===== src/rtl/reg_sched_pkg.sv =====
`default_nettype none
// ============================================================================
// Module   : reg_sched_pkg
// Purpose  : Opcode and FSM state encodings shared by the register scheduler.
// Revision : 1.0 - initial release
// ============================================================================
package reg_sched_pkg;

    typedef enum logic [2:0] {
        OP_CLR  = 3'd0,
        OP_LOAD = 3'd1,
        OP_INC  = 3'd2,
        OP_DEC  = 3'd3,
        OP_SHR  = 3'd4,
        OP_SHL  = 3'd5,
        OP_ADD  = 3'd6,
        OP_READ = 3'd7
    } op_e;

    typedef enum logic [1:0] {
        ST_IDLE = 2'd0,
        ST_EXEC = 2'd1,
        ST_RESP = 2'd2
    } state_e;

endpackage : reg_sched_pkg
`default_nettype wire


===== src/rtl/register.sv =====
`default_nettype none
// ============================================================================
// Module   : register
// Purpose  : 4-bit multifunction register: clear, load, inc, dec, shifts.
// Revision : 1.0 - initial release
// ============================================================================
module register (
    input  logic       clk,
    input  logic       rst_n,
    input  logic       cl,
    input  logic       ld,
    input  logic       inc,
    input  logic       dec,
    input  logic       sr,
    input  logic       sl,
    input  logic       ir,
    input  logic       il,
    input  logic [3:0] d,
    output logic [3:0] q
);

    logic [3:0] r_q;

    // Controls are mutually exclusive in normal use; the priority only
    // guards against misuse.
    always_ff @(posedge clk or negedge rst_n) begin
        if (!rst_n) begin
            r_q <= 4'd0;
        end else if (cl) begin
            r_q <= 4'd0;
        end else if (ld) begin
            r_q <= d;
        end else if (inc) begin
            r_q <= r_q + 4'd1;
        end else if (dec) begin
            r_q <= r_q - 4'd1;
        end else if (sr) begin
            r_q <= {ir, r_q[3:1]};
        end else if (sl) begin
            r_q <= {r_q[2:0], il};
        end
    end

    assign q = r_q;

endmodule : register
`default_nettype wire


===== src/rtl/reg_sched.sv =====
`default_nettype none
// ============================================================================
// Module   : reg_sched
// Purpose  : Round-robin two-requester command scheduler for a shared register.
// Revision : 1.0 - initial release
// ============================================================================
module reg_sched
    import reg_sched_pkg::*;
(
    input  logic       clk,
    input  logic       rst_n,
    input  logic       a_valid,
    input  logic [2:0] a_op,
    input  logic [3:0] a_arg,
    output logic       a_ready,
    input  logic       b_valid,
    input  logic [2:0] b_op,
    input  logic [3:0] b_arg,
    output logic       b_ready,
    output logic       rsp_valid,
    output logic       rsp_id,
    output logic [3:0] rsp_data,
    output logic       busy,
    output logic [3:0] value
);

    localparam logic [1:0] c_IDLE = ST_IDLE;
    localparam logic [1:0] c_EXEC = ST_EXEC;
    localparam logic [1:0] c_RESP = ST_RESP;

    logic [1:0] r_state;
    logic [2:0] r_op;
    logic [3:0] r_arg;
    logic [3:0] r_cnt;
    logic       r_id;
    logic       r_last;

    logic       w_accept;
    logic       w_gnt_id;
    logic [2:0] w_sel_op;
    logic [3:0] w_sel_arg;
    logic       w_exec_done;
    logic       w_cl, w_ld, w_inc, w_dec, w_sr, w_sl;

    // On a tie the requester not served last wins; r_last=1 means B was last.
    assign w_gnt_id  = (a_valid && b_valid) ? ~r_last : b_valid;
    assign w_accept  = (r_state == c_IDLE) && (a_valid || b_valid);
    assign a_ready   = w_accept && !w_gnt_id;
    assign b_ready   = w_accept &&  w_gnt_id;
    assign w_sel_op  = w_gnt_id ? b_op  : a_op;
    assign w_sel_arg = w_gnt_id ? b_arg : a_arg;

    // r_cnt holds the remaining ADD increments; ADD 0 and ADD 1 both finish at once.
    assign w_exec_done = (r_op != OP_ADD) || (r_cnt <= 4'd1);

    always_comb begin
        w_cl  = 1'b0;
        w_ld  = 1'b0;
        w_inc = 1'b0;
        w_dec = 1'b0;
        w_sr  = 1'b0;
        w_sl  = 1'b0;
        if (r_state == c_EXEC) begin
            case (r_op)
                OP_CLR:  w_cl  = 1'b1;
                OP_LOAD: w_ld  = 1'b1;
                OP_INC:  w_inc = 1'b1;
                OP_DEC:  w_dec = 1'b1;
                OP_SHR:  w_sr  = 1'b1;
                OP_SHL:  w_sl  = 1'b1;
                OP_ADD:  w_inc = (r_cnt != 4'd0);
                default: ;
            endcase
        end
    end

    always_ff @(posedge clk or negedge rst_n) begin
        if (!rst_n) begin
            r_state <= c_IDLE;
            r_op    <= 3'd0;
            r_arg   <= 4'd0;
            r_cnt   <= 4'd0;
            r_id    <= 1'b0;
            r_last  <= 1'b1;
        end else begin
            case (r_state)
                c_IDLE: begin
                    if (w_accept) begin
                        r_op    <= w_sel_op;
                        r_arg   <= w_sel_arg;
                        r_cnt   <= w_sel_arg;
                        r_id    <= w_gnt_id;
                        r_last  <= w_gnt_id;
                        r_state <= c_EXEC;
                    end
                end
                c_EXEC: begin
                    if (w_exec_done) begin
                        r_state <= c_RESP;
                    end else begin
                        r_cnt <= r_cnt - 4'd1;
                    end
                end
                c_RESP:  r_state <= c_IDLE;
                default: r_state <= c_IDLE;
            endcase
        end
    end

    assign busy      = (r_state != c_IDLE);
    assign rsp_valid = (r_state == c_RESP);
    assign rsp_id    = rsp_valid & r_id;
    assign rsp_data  = rsp_valid ? value : 4'd0;

    register u_register (
        .clk   (clk),
        .rst_n (rst_n),
        .cl    (w_cl),
        .ld    (w_ld),
        .inc   (w_inc),
        .dec   (w_dec),
        .sr    (w_sr),
        .sl    (w_sl),
        .ir    (r_arg[0]),
        .il    (r_arg[0]),
        .d     (r_arg),
        .q     (value)
    );

endmodule : reg_sched
`default_nettype wire


===== config.mk =====
export PLATFORM = asap7
export DESIGN_NAME = reg_sched
export DESIGN_NICKNAME = d
export VERILOG_FILES = /design/src/rtl/reg_sched_pkg.sv /design/src/rtl/register.sv /design/src/rtl/reg_sched.sv
export SDC_FILE = /design/constraint.sdc
export NUM_CORES = 1
export LEC_CHECK = 0
export BUFFER_PORTS_ARGS = -buffer_cell BUFx2_ASAP7_75t_R
export CORE_ASPECT_RATIO = 0.6
export CORE_MARGIN = 1
export CORE_UTILIZATION = 56
export CORNER = WC
export DETAILED_ROUTE_END_ITERATION = 8
export HOLD_SLACK_MARGIN = 15.0
export PLACE_DENSITY = 0.88
export SYNTH_ARGS = -nofsm -noshare
export SYNTH_HDL_FRONTEND = slang
export SYNTH_SLANG_ARGS = --single-unit
export TNS_END_PERCENT = 50

===== constraint.sdc =====
# times in ps, capacitances in fF
create_clock -name clk -period 450 [get_ports clk]
set_clock_uncertainty 10 [all_clocks]
set_input_delay 22.5 -clock clk [delete_from_list [all_inputs] [get_ports clk]]
set_output_delay 22.5 -clock clk [all_outputs]
set_load 5 [all_outputs]

# --- Word level (Yosys, flattened, before mapping) ---
# Cells that the tools add are included.
totals:
  reg_bits: 19
  output_inout_bits: 13
  elab_cells: 69
classes:
  add_sub_neg: 3
  order_cmp: 1
  eq_ne: 12
  muxes: 28
  bitwise_logic: 2
  reduce_logical: 16
ops:
  columns: ["operator", "count"]
  rows:
  - ["$mux W4", 10]
  - ["$mux W1", 12]
  - ["$eq A3 B3 Y1 const B", 3]
  - ["$pmux W4 S2", 1]
  - ["$sub A4 B1 Y4 const B", 2]
  - ["$eq A3 B2 Y1 const B", 2]
  - ["$ne A2 B2 Y1 const B", 3]
  - ["$reduce_bool A6 Y1", 1]
  - ["$add A4 B1 Y4 const B", 1]
  - ["$le A4 B1 Y1 const B", 1]
  - ["$logic_and A1 B1 Y1", 4]
  - ["$mux W2", 2]
  - ["$pmux W2 S2", 1]
  - ["$reduce_and A2 Y1", 2]
  - ["$reduce_bool A2 Y1", 2]
  - ["$reduce_bool A4 Y1", 1]
  - ["$eq A3 B1 Y1 const B", 1]
  - ["$logic_not A3 Y1", 1]
  - ["$mux W3", 1]
  - ["$ne A3 B3 Y1 const B", 1]
  - ["$reduce_and A3 Y1", 1]
  - ["$eq A2 B1 Y1 const B", 1]
  - ["$eq A2 B2 Y1 const B", 1]
  - ["$logic_not A2 Y1", 1]
  - ["5 further kinds", 6]

# --- Depth between registers and ports, before layout ---
# Gate-level depths: netlist of the first run.
logic_depth:
  ltp_word: 9
  depth_mapped: 7
  mapped_depth_nobuf: 5

# --- Cells and area by module ---
# From an unflattened synthesis of the first run, not the netlist that was laid out.
hier_totals:
  hier_cells: 167
  area_unflattened_um2: 20.704
by_module_without_submodules:
  columns: ["mod", "instances", "cells_per_inst", "area_each_um2", "seq_area_each_um2"]
  rows:
  - ["reg_sched", 1, 100, 13.443, 5.686]
  - ["register", 1, 67, 7.261, 1.516]

# --- Worst setup path before layout of the first run ---
# OpenSTA, ideal clock, no wires.
synth_timing:
  path_type: "register to register"
  start: "register r_state[0]"
  end: "register u_register.r_q[2], in the netlist u_register.q[2]"
  setup_ps: 40.3
  t_arrival_ps: 362.4
  t_required_ps: 399.7
  path_slack_ps: 37.3
  path_stages_with_launch: 6
  n_path_buf: 1
  synth_period_minus_slack_ps: 412.7
  cell_sequence: "DFFASRHQNx1 -> BUFx2 -> OR5x1 -> OA31x2 -> OA31x2 -> OAI22x1"
synth_via:
  elab_chain_cells: 7
  elab_cells_between_ends: 13
  cone_classes: "1 x eq/ne; 11 x mux; 1 x reduce/logical"
synth_lines:
  columns: ["element", "line", "source"]
  rows:
  - ["start, declared", "reg_sched.sv:31", "logic [1:0] r_state;"]
  - ["start signal, assigned", "reg_sched.sv:79", "r_state <= c_IDLE;"]
  - ["start signal, assigned", "reg_sched.sv:99", "r_state <= c_RESP;"]
  - ["start signal, assigned", "reg_sched.sv:104", "c_RESP: r_state <= c_IDLE;"]
  - ["$eq A2 B1 Y1 (*)", "reg_sched.sv:63", "if (r_state == c_EXEC) begin"]
  - ["$mux W1", "reg_sched.sv:63", null]
  - ["$mux W4", "register.sv:37", "end else if (sr) begin"]
  - ["$mux W4", "register.sv:35", "end else if (dec) begin"]
  - ["$mux W4", "register.sv:33", "end else if (inc) begin"]
  - ["$mux W4", "register.sv:31", "end else if (ld) begin"]
  - ["$mux W4", "register.sv:29", "end else if (cl) begin"]
  - ["end signal, assigned", "register.sv:34", "r_q <= r_q + 4'd1;"]
  - ["end signal, assigned", "register.sv:36", "r_q <= r_q - 4'd1;"]
  - ["end signal, assigned", "register.sv:38", "r_q <= {ir, r_q[3:1]};"]
  - ["end, declared", "register.sv:22", "logic [3:0] r_q;"]
# Every way passes the cells marked *; elsewhere a longest branch is shown, timed or not.
# A chain may end at the register's enable or synchronous reset.

# --- Worst setup path after layout of the first run ---
layout_timing:
  start: "register r_state[1]"
  end: "output a_ready"
layout_via:
  elab_chain_cells: 3
layout_lines:
  columns: ["element", "line", "source"]
  rows:
  - ["$logic_not A2 Y1", "reg_sched.sv:47", "assign w_accept = (r_state == c_IDLE) && (a_valid || b_valid);"]
  - ["$logic_and A1 B1 Y1", "reg_sched.sv:47", null]
  - ["$logic_and A1 B1 Y1", "reg_sched.sv:48", "assign a_ready = w_accept && !w_gnt_id;"]
  - ["end, declared", "reg_sched.sv:15", "output logic a_ready,"]
# No other way between the ends.

==> metrics.txt, run 1 <==
Primary FF master, synth DFFASRHQNx1; CTS tree done; part of the cycle the worst path needs a little over nine tenths; max-cap violations 0; VDD IR-drop max 3300 µV; status complete, no violations; startpoint types register; asr flop ratio synth 100%; Synth area leader DFFASRHQNx1; unrepaired setup endpoints after global routing no; CP required about 420 ps; length of routed wiring on M2 178 µm; total track usage roughly a tenth; final net count 250; CTS resizes 0; die area 69.3 µm²; H-Tree Depth 1; Reg power frac approximately 28%; post-route ant nets 0; Sw Pwr approximately 0.00016 W; Inserted Clock Buffers 3; area grow syn2layout 23.7%; Initial Util 59.7%; Root Buffer BUFx2; # IOs 31; Clock Latency Late Sink 72 ps; Design Area, Final about 27 µm²; setup bufs post-CTS 0; via count 1915; commonest cells after routing, fill and taps aside BUFx2 (63), DFFASRHQNx1 (19), TIEHIx1 (19); Die W between 10 and 15 µm; fillers between 150 and 200; worst path arrival time 402 ps; fin util around 74%; Register-to-Register Path Depth 6; Core Footprint 36.9 µm²; CP startpoint r_state[1]; Synth area leaders DFFASRHQNx1 (33%), AO21x1 (4.8%), AND3x1 (4.0%); Seq/Total Area, Yosys between 30 and 40%; Place WS 36.2 ps; Critical R2R Launch r_op[1]; final setup fails 0; CTS max path bufs 2; largest net degree at the start of global routing 20; type of the worst min-delay path in -> reg; Row Count 17; Warnings, synthesis 1; cells after synthesis 160; achievable frequency 2.30 GHz; vias in the first global route between 1500 and 2000; cell-internal power 0.000187 W; pwr dens ~13000 nW/µm²; HPWL Detailed about 380 µm; Worst Hold Depth 4; final worst slack 15.8 ps; post-route setup TNS 0 ps; Worst-Margin Slew 133 ps; CP max FO 6; Final Max Tran Viols 0; M4 Routed Length 71 µm; post-synth top area share 32.7%; logic gate share of total power between 60% and 70%; clk sinks 19; final hold slack between 15 and 20 ps; ratio of cells with drive above 1 in the final layout ~46%; crit end category output port; R2R setup slack between 20 and 25 ps; initial DRC count 38; wirelength, routed about 520 µm; CP Capture Point a_ready; drt pass-1 iters 4; global-route wire length before repair between 800 and 900 µm; Slew headroom between 50% and 60%; leakage power approximately 260 nW; DP Area approximately 25 µm²; Clock Power Share roughly 7.6%; Placer Congestion approximately 0.59; Worst Path Class, Setup reg -> out; most common cell after layout, fill and taps aside BUFx2; Vias/cell about 7.2; die height 6.86 µm; IO buf count 30; max layer used M5; Distinct cells, synth 38; reg-to-reg endpoint u_register.q[3]; final hold vios 0; Period minus WS final 434 ps; diode count 0; FF+latch count, synth 19; Routed WL per cell around 2.0 µm; Clock transition at path regs 56 ps; DRC 0; grt ovf 0; Mapped Area around 22 µm²; Sw Share between 40 and 50%; M3 Wirelength 247 µm; Avg Cell Area, Syn approximately 0.14 µm²
[timing repair]
item | CTS | global route
hold endpoints to repair | 30 | 0
hold buffers | 23 | 0
endpoints found under the setup margin | 0 | 0
[power groups by stage]
stage,Clock [W],Sequential [W],Combinational (W)
3_3_place_gp,0,0.0000953,0.000205
4_1_cts,0.0000257,0.0000949,0.000218
6_report,0.0000260,0.0000957,0.000222
3_5_place_dp,0,0.0000960,0.000208
5_1_grt,0.0000272,0.0000973,0.000229
2_1_floorplan,0,0.0000842,0.000201
[final cells by class]
type,count,area (µm²),area share [%]
tap,34,0.991,3.63
inverter,17,0.816,2.99
sequential,19,7.20,26.4
tie,19,0.831,3.05
multi-input combinational,112,12.6,46.3
clock buffer,4,0.423,1.55
timing repair buffer,60,4.37,16.0
[cells by family (layout without fill, tap and decap cells)]
group / count (synthesis) / count (layout) / share of synthesized area [%]
compound gates: 56 / 56 / 32.6
xor+xnor: 4 / 4 / 2.91
buf+inv: 28 / 81 / 9.79
flops: 19 / 19 / 32.7
other cells: 1 / 19 / 0.198
simple gates: 52 / 52 / 21.8
[Yosys cell counts (2+ instances only)]
master        n
NOR2x1        3
AND4x1        3
BUFx12f       2
AO222x2       3
AND3x1       10
AOI211x1      2
OR5x1         2
BUFx2         4
AO21x1       12
DFFASRHQNx1  19
OA21x2        8
NAND2x1       9
OA31x2        2
AO31x2        3
AO221x1       3
OA211x2       5
AO21x2        2
BUFx3         3
OR2x2         5
OAI22x1       3
INVx1        16
AND5x1        2
OR3x1         5
OR4x1         3
OAI21x1       5
XNOR2x2       3
AOI21x1       4
AND2x2        9
[through the flow]
stage / cells / total power [W]
3_5_place_dp: 238 / 0.000304
5_1_grt: 265 / 0.000353
2_1_floorplan: 178 / 0.000285
6_report: 265 / 0.000343
3_3_place_gp: 238 / 0.000300
4_1_cts: 265 / 0.000339
[routing by layer]
metal | global-route usage, % | vias to the layer above
M7 | 0 | -
M6 | 0 | 0
M5 | 3.78 | 0
M4 | 2.85 | 25
M3 | 17.9 | 172
M2 | 22.1 | 1014
M1 | - | 704
[critical path: stages (launching register included)]
cell and delay [ps]:
DFFASRHQNx1 146, AND2x2 65, OA21x2 35, AND2x2 39, BUFx2 44
[how the worst min path moves through the flow]
stage | start | to | slack [ps]
6_report | b_valid | r_cnt[1] | 18
5_1_grt | b_valid | r_cnt[3] | 17
4_1_cts | b_valid | r_cnt[1] | 17
3_5_place_dp | rst_n | r_cnt[2] | 41
3_3_place_gp | rst_n | r_cnt[2] | 40
2_1_floorplan | rst_n | r_last | -30
[sequential cells by signal, indices dropped and copies added, names as in the netlist]
name,count
r_state,2
r_cnt,4
r_id,1
r_op,3
r_last,1
u_register.q,4
r_arg,4
Power figures use the tool's default switching activity.
==> run 2, diff against run 1 <==
- clock period: 450 -> 403 ps (I/O delays scaled with it)
==> run 2 against run 1 <==
Effect of this change: the run now ends with negative setup slack unresolved; via count is 3.2% higher; worst hold slack better by 1.2 ps; sequential share of layout area decreased by 1.2 points; utilization grew 3.5 points; wire length rose by 0.95%; sequential power grew 4%; clock power increased by 10%; total power is 16% higher; clock-buffer cell count is the same; first-iteration DRC count rose to 2.7 times the previous value; critical path type is now reg -> reg; critical endpoint is now u_register.q[2]; highest routed layer unchanged.
==> metrics.txt, run 2 (same netlist as run 1, synthesis figures left out) <==
status finished with violations; failing checks negative setup slack; final worst slack -1.42 ps; Vias/cell just over 7; grt M2 use between 20% and 30%; Inserted Clock Buffers 3; clk sinks 19; vias in the first global route around 1800; leakage power 288 nW; largest net degree at the start of global routing 20; CTS max path bufs 2; final net count ~260; M3 Usage GRT a little under a fifth; Design Area, Final 28.6 µm²; Initial Util between 50% and 60%; logic gate share of total power 67.7%; drt pass-1 iters 4; grt ovf 0; Sw Pwr 0.000177 W; # IOs 31; unrepaired setup endpoints after global routing yes; die height slightly below 7 µm; startpoint types register; DRC 0; Worst-Margin Slew approximately 130 ps; dpl cells 245; part of the cycle the worst path needs 100%; Die W between 10 and 15 µm; cell-internal power about 0.00022 W; CP peak stage delay 127 ps; commonest cells after routing, fill and taps aside BUFx2 (67), DFFASRHQNx1 (19), TIEHIx1 (19); worst path arrival time ~440 ps; wirelength, routed around 530 µm; fillers approximately 170; HPWL Detailed around 370 µm; Final Max Tran Viols 0; diode count 0; via count ~2000; Reg power frac about 25%; Period minus WS final approximately 400 ps; CP most frequent cell OA31x2; Clock Latency Late Sink roughly 70 ps; Multi-input gate area 12.8 µm²; R2R setup slack -1 ps; Worst Path Class, Setup reg -> reg; Row Count 17; IO buf count 30; register area between 7 and 8 µm²; CP required between 400 and 500 ps; area grow syn2layout 29.6%; Final Power around 0.0004 W; crit end category register; most used routing layer M2; Root Buffer BUFx2; global-route wire length before repair 847 µm; final hold vios 0; Slew headroom about 59%; CP max-delay cell DFFASRHQNx1; CP max FO 6; achievable frequency roughly 2.5 GHz; Sw Share around 44%; Core Footprint 36.9 µm²; CTS tree done; Clock Power Share between 7 and 8%; pwr dens between 10000 and 15000 nW/µm²; GR Util M4 under 10%; die area 69.3 µm²; Placer Congestion approximately 0.56; DP Area 25.8 µm²; max-cap violations 0; cells along the critical path BUFx3, OR4x1, OA31x2, OA31x2, OAI22x1; ratio of cells with drive above 1 in the final layout 50.0%; initial DRC count 101; most common cell after layout, fill and taps aside BUFx2; H-Tree Depth 1; final setup fails 1; Routed WL per cell ~1.9 µm; total track usage under 10%; type of the worst min-delay path in -> reg; Clock transition at path regs around 57 ps; VDD IR-drop max around 4200 µV; post-route ant nets 0; Final Instance Count excl. Fillers around 280
==> run 2: path summary, 6_finish.rpt <==
| check | end | start | cells past startpoint |
|---|---|---|---|
| setup / recovery | u_register.q[2] | r_op[1] | 5 |
| hold / removal | r_arg[1] | b_valid | 3 |
| setup reg to reg | u_register.q[2] | r_op[1] | 5 |
| hold reg to reg | r_id | r_id | 2 |
| max in group asynchronous | r_last | rst_n | 5 |
| min in group asynchronous | u_register.q[0] | rst_n | 5 |
==> run 2: cell type report <==
class	instances	area share, %
Tap cell	34	3.47
Sequential cell	19	25.2
Timing Repair Buffer	73	19.4
Clock buffer	4	1.48
Inverter	17	2.91
Tie cell	19	2.91
Multi-Input combinational cell	112	44.6
==> run 2: power groups by stage <==
| stage | Sequential (W) | Combinational, W | Clock, W |
|---|---|---|---|
| 2_1_floorplan | 0.0000941 | 0.000225 | 0 |
| 3_3_place_gp | 0.000103 | 0.000241 | 0 |
| 3_5_place_dp | 0.000104 | 0.000245 | 0 |
| 4_1_cts | 0.0000991 | 0.000260 | 0.0000284 |
| 5_1_grt | 0.000101 | 0.000279 | 0.0000300 |
| 6_report | 0.000100 | 0.000270 | 0.0000286 |
==> run 2: layer usage <==
metal / part of all wire, % / vias to the layer above / routed length, µm
M4: 16 / 28 / 82
M7: 0 / - / 0
M2: 32 / 1037 / 170
M3: 48 / 181 / 255
M6: 0 / 0 / 0
M5: 4.0 / 0 / 21
M1: - / 730 / -
==> run 2: critical path, delay by kind of cell (launching register included) <==
family | cells | cell delay, ps
AO/OA/AOI/OAI | 3 | 109
flip-flops | 1 | 127
AND/OR/NAND/NOR | 1 | 81
buffers and inverters | 1 | 50
==> run 2: metrics by stage <==
| step | setup TNS (ps) | setup slack, ps | util, % | hold WS (ps) |
|---|---|---|---|---|
| after global placement | 0 | 8.40 | 69.8 | 35.1 |
| after CTS | 0 | 0.379 | 76.5 | 19.5 |
| after detailed placement | 0 | 2.23 | 69.8 | 36.0 |
| after global routing | -11.0 | -5.80 | 77.4 | 19.9 |
| after floorplan | 0 | 4.80 | - | -32.7 |
| final | -1.42 | -1.42 | 77.4 | 19.4 |
==> run 2: what timing repair did <==
action	4_1_cts	5_1_grt
hold buffers	23	0
gates resized for setup	1	5
setup buffers	4	2
setup endpoints to repair	4	6
hold endpoints to repair	29	0
pin swaps	0	3
==> run 3, diff against run 2 <==
- CTS_BUF_LIST: unset -> BUFx16f_ASAP7_75t_R
- PLACE_DENSITY: 0.88 -> 0.89
- SYNTH_HIERARCHICAL: unset -> 1
- SYNTH_MINIMUM_KEEP_SIZE: unset -> 0
==> run 3 against run 2 <==
Effect of this change: the flow still finishes with violations (negative setup slack); final cell count rose by 5.0%; sequential share of layout area fell by 0.58 points; die area is 4.6% lower; global-route usage up 2.4 points; largest cell class unchanged.
==> metrics.txt, run 3 <==
reg-to-reg endpoint u_register/q[3]; max-cap violations 0; failing checks negative setup slack; CP required around 440 ps; cell-internal power 0.000272 W; unrepaired setup endpoints after global routing yes; diode count 0; largest net degree at the start of global routing 19; cells after synthesis between 150 and 200; CP max FO 3; Place WS -97.3 ps; Die W 9.85 µm; wirelength, routed 633 µm; R2R setup slack -103 ps; grt ovf 0; part of the cycle the worst path needs 125%; Sw Share around 41%; Register-to-Register Path Depth 9; total track usage between 10% and 20%; post-route ant nets 0; Root Buffer BUFx16f; CTS tree done; Final Instance Count excl. Fillers roughly 290; top cells by count, synth INVx1 (26), DFFASRHQNx1 (19), AO21x1 (16); logic gate share of total power around two thirds; Clock Latency Late Sink approximately 50 ps; CP Capture Point u_register/q[3]; vias in the first global route ~1900; Row Count 17; status finished with violations; Distinct cells, synth 31; final net count ~280; final worst slack -103 ps; Routed WL per cell between 2 and 2.5 µm; final setup fails 7; most common cell after layout, fill and taps aside BUFx2; achievable frequency approximately 2.0 GHz; Synth area leaders DFFASRHQNx1 (35%), OA21x2 (7.4%), AO21x1 (6.8%); Synth area leader DFFASRHQNx1; count leader, synth INVx1; Avg Cell Area, Syn 0.124 µm²; Vias/cell between 7 and 8; Multi-input gate area ~12 µm²; clk sinks 19; Placer Congestion between 0.5 and 0.6; drt pass-1 iters 4; final hold slack between 20 and 30 ps; via count between 2000 and 2500; CTS max path bufs 2; Seq/Total Area, Yosys between 30% and 40%; IO buf count 30; area grow syn2layout 41.3%; commonest cells after routing, fill and taps aside BUFx2 (67), INVx1 (25), DFFASRHQNx1 (19), TIEHIx1 (19), AO21x1 (16); global-route wire length before repair around 960 µm; DRC 0; VDD IR-drop max about 4400 µV; asr flop ratio synth 100%; FF+latch count, synth 19; H-Tree Depth 1; die height roughly 6.7 µm; Critical R2R Launch r_state[0]; Slew headroom between 50% and 60%; type of the worst min-delay path in -> reg; ratio of cells with drive above 1 in the final layout around half; Warnings, synthesis 33; Final Max Tran Viols 0; dpl cells 273; Worst-Margin Slew roughly 130 ps; # IOs 31; Inserted Clock Buffers 3; Worst Path Class, Setup reg -> reg; post-synth top area share approximately a third; final hold vios 0; Core Footprint around 36 µm²; Reg power frac roughly 22%; worst path arrival time ~540 ps; initial DRC count 49; pwr dens 15700 nW/µm²; die area ~66 µm²; CP startpoint r_state[0]; fin util roughly 80%; Period minus WS final 506 ps; Clock Power Share between 10% and 20%; fillers 170; crit end category register; HPWL Detailed roughly 430 µm; startpoint types register; Clock transition at path regs about 14 ps; Sw Pwr around 0.00019 W; leakage power roughly 330 nW; Primary FF master, synth DFFASRHQNx1; Initial Util 58.0%; register area roughly 7 µm²; Mapped Area 20.7 µm²
-- run 3: cell types whose count changed after synthesis, moves of 3 or more --
| cell | before | now |
|---|---|---|
| AND3x1 | 10 | 15 |
| AO21x1 | 12 | 16 |
| AO31x2 | 3 | 0 |
| BUFx3 | 3 | 0 |
| INVx1 | 16 | 26 |
| NAND2x1 | 9 | 15 |
| OA21x2 | 8 | 15 |
| OAI21x1 | 5 | 2 |
| OR2x2 | 5 | 2 |
| OR3x1 | 5 | 8 |
-- run 3: repair_timing --
| action | 4_1_cts | 5_1_grt |
|---|---|---|
| resized for setup | 9 | 5 |
| hold endpoints to repair | 22 | 0 |
| hold buffers | 11 | 0 |
| pin swaps | 2 | 3 |
| setup buffers | 2 | 2 |
| setup endpoints to repair | 11 | 16 |
| gates cloned | 0 | 0 |
-- run 3: cell families after synthesis --
kind of cell | synth area share, %
flip-flops | 34.8
XOR/XNOR | 2.32
AND/OR/NAND/NOR | 26.9
buffers and inverters | 8.38
other | 0.423
AO/OA/AOI/OAI | 27.2
-- run 3: cell type report --
cell class | instances | area share [%]
inverters | 27 | 4.39
multi-input cells | 114 | 41.2
repair buffers | 75 | 20.1
well taps | 34 | 3.39
clock inverters | 1 | 0.150
flip-flops and latches | 19 | 24.6
clock buffers | 3 | 3.29
tie cells | 19 | 2.84
-- run 3: metrics by stage --
stage                     cell area, µm²  total power (W)  setup TNS (ps)
final                               29.2         0.000460            -407
after global routing                29.2         0.000469            -458
after CTS                           29.0         0.000444            -359
after detailed placement            26.7         0.000374            -351
after global placement              26.7         0.000367            -304
after floorplan                     21.7         0.000308            -344
-- run 3: per-layer routing --
metal,global-route usage [%],vias up,wire [µm]
M1,-,745,-
M2,25.1,1047,182
M3,24.8,248,314
M4,5.01,36,114
M5,2.91,0,21
M6,0,0,0
M7,0,-,0
-- run 3: power groups by stage --
stage / sequential [W] / combinational [W] / clock (W)
floorplan: 0.000100 / 0.000207 / 0
global placement: 0.000100 / 0.000267 / 0
detailed placement: 0.000101 / 0.000273 / 0
CTS: 0.000101 / 0.000285 / 0.0000577
global route: 0.000103 / 0.000307 / 0.0000587
finish: 0.000102 / 0.000300 / 0.0000575
-- run 3: worst min path at each step --
stage	start	to	cells past startpoint
4_1_cts	b_op[0]	r_op[0]	3
3_3_place_gp	rst_n	r_state[1]	1
3_5_place_dp	rst_n	r_state[1]	1
6_report	a_arg[1]	r_arg[1]	3
5_1_grt	a_arg[1]	r_arg[1]	3
2_1_floorplan	rst_n	r_last	0
-- run 3: worst max-delay path, stage by stage (launching register included) --
cell         delay (ps)
DFFASRHQNx1         103
INVx4                18
AND2x4               32
AND3x1               26
OA21x2               28
OR2x2                37
OR5x2                88
OA211x2              58
OA211x2              57
OR2x6                41
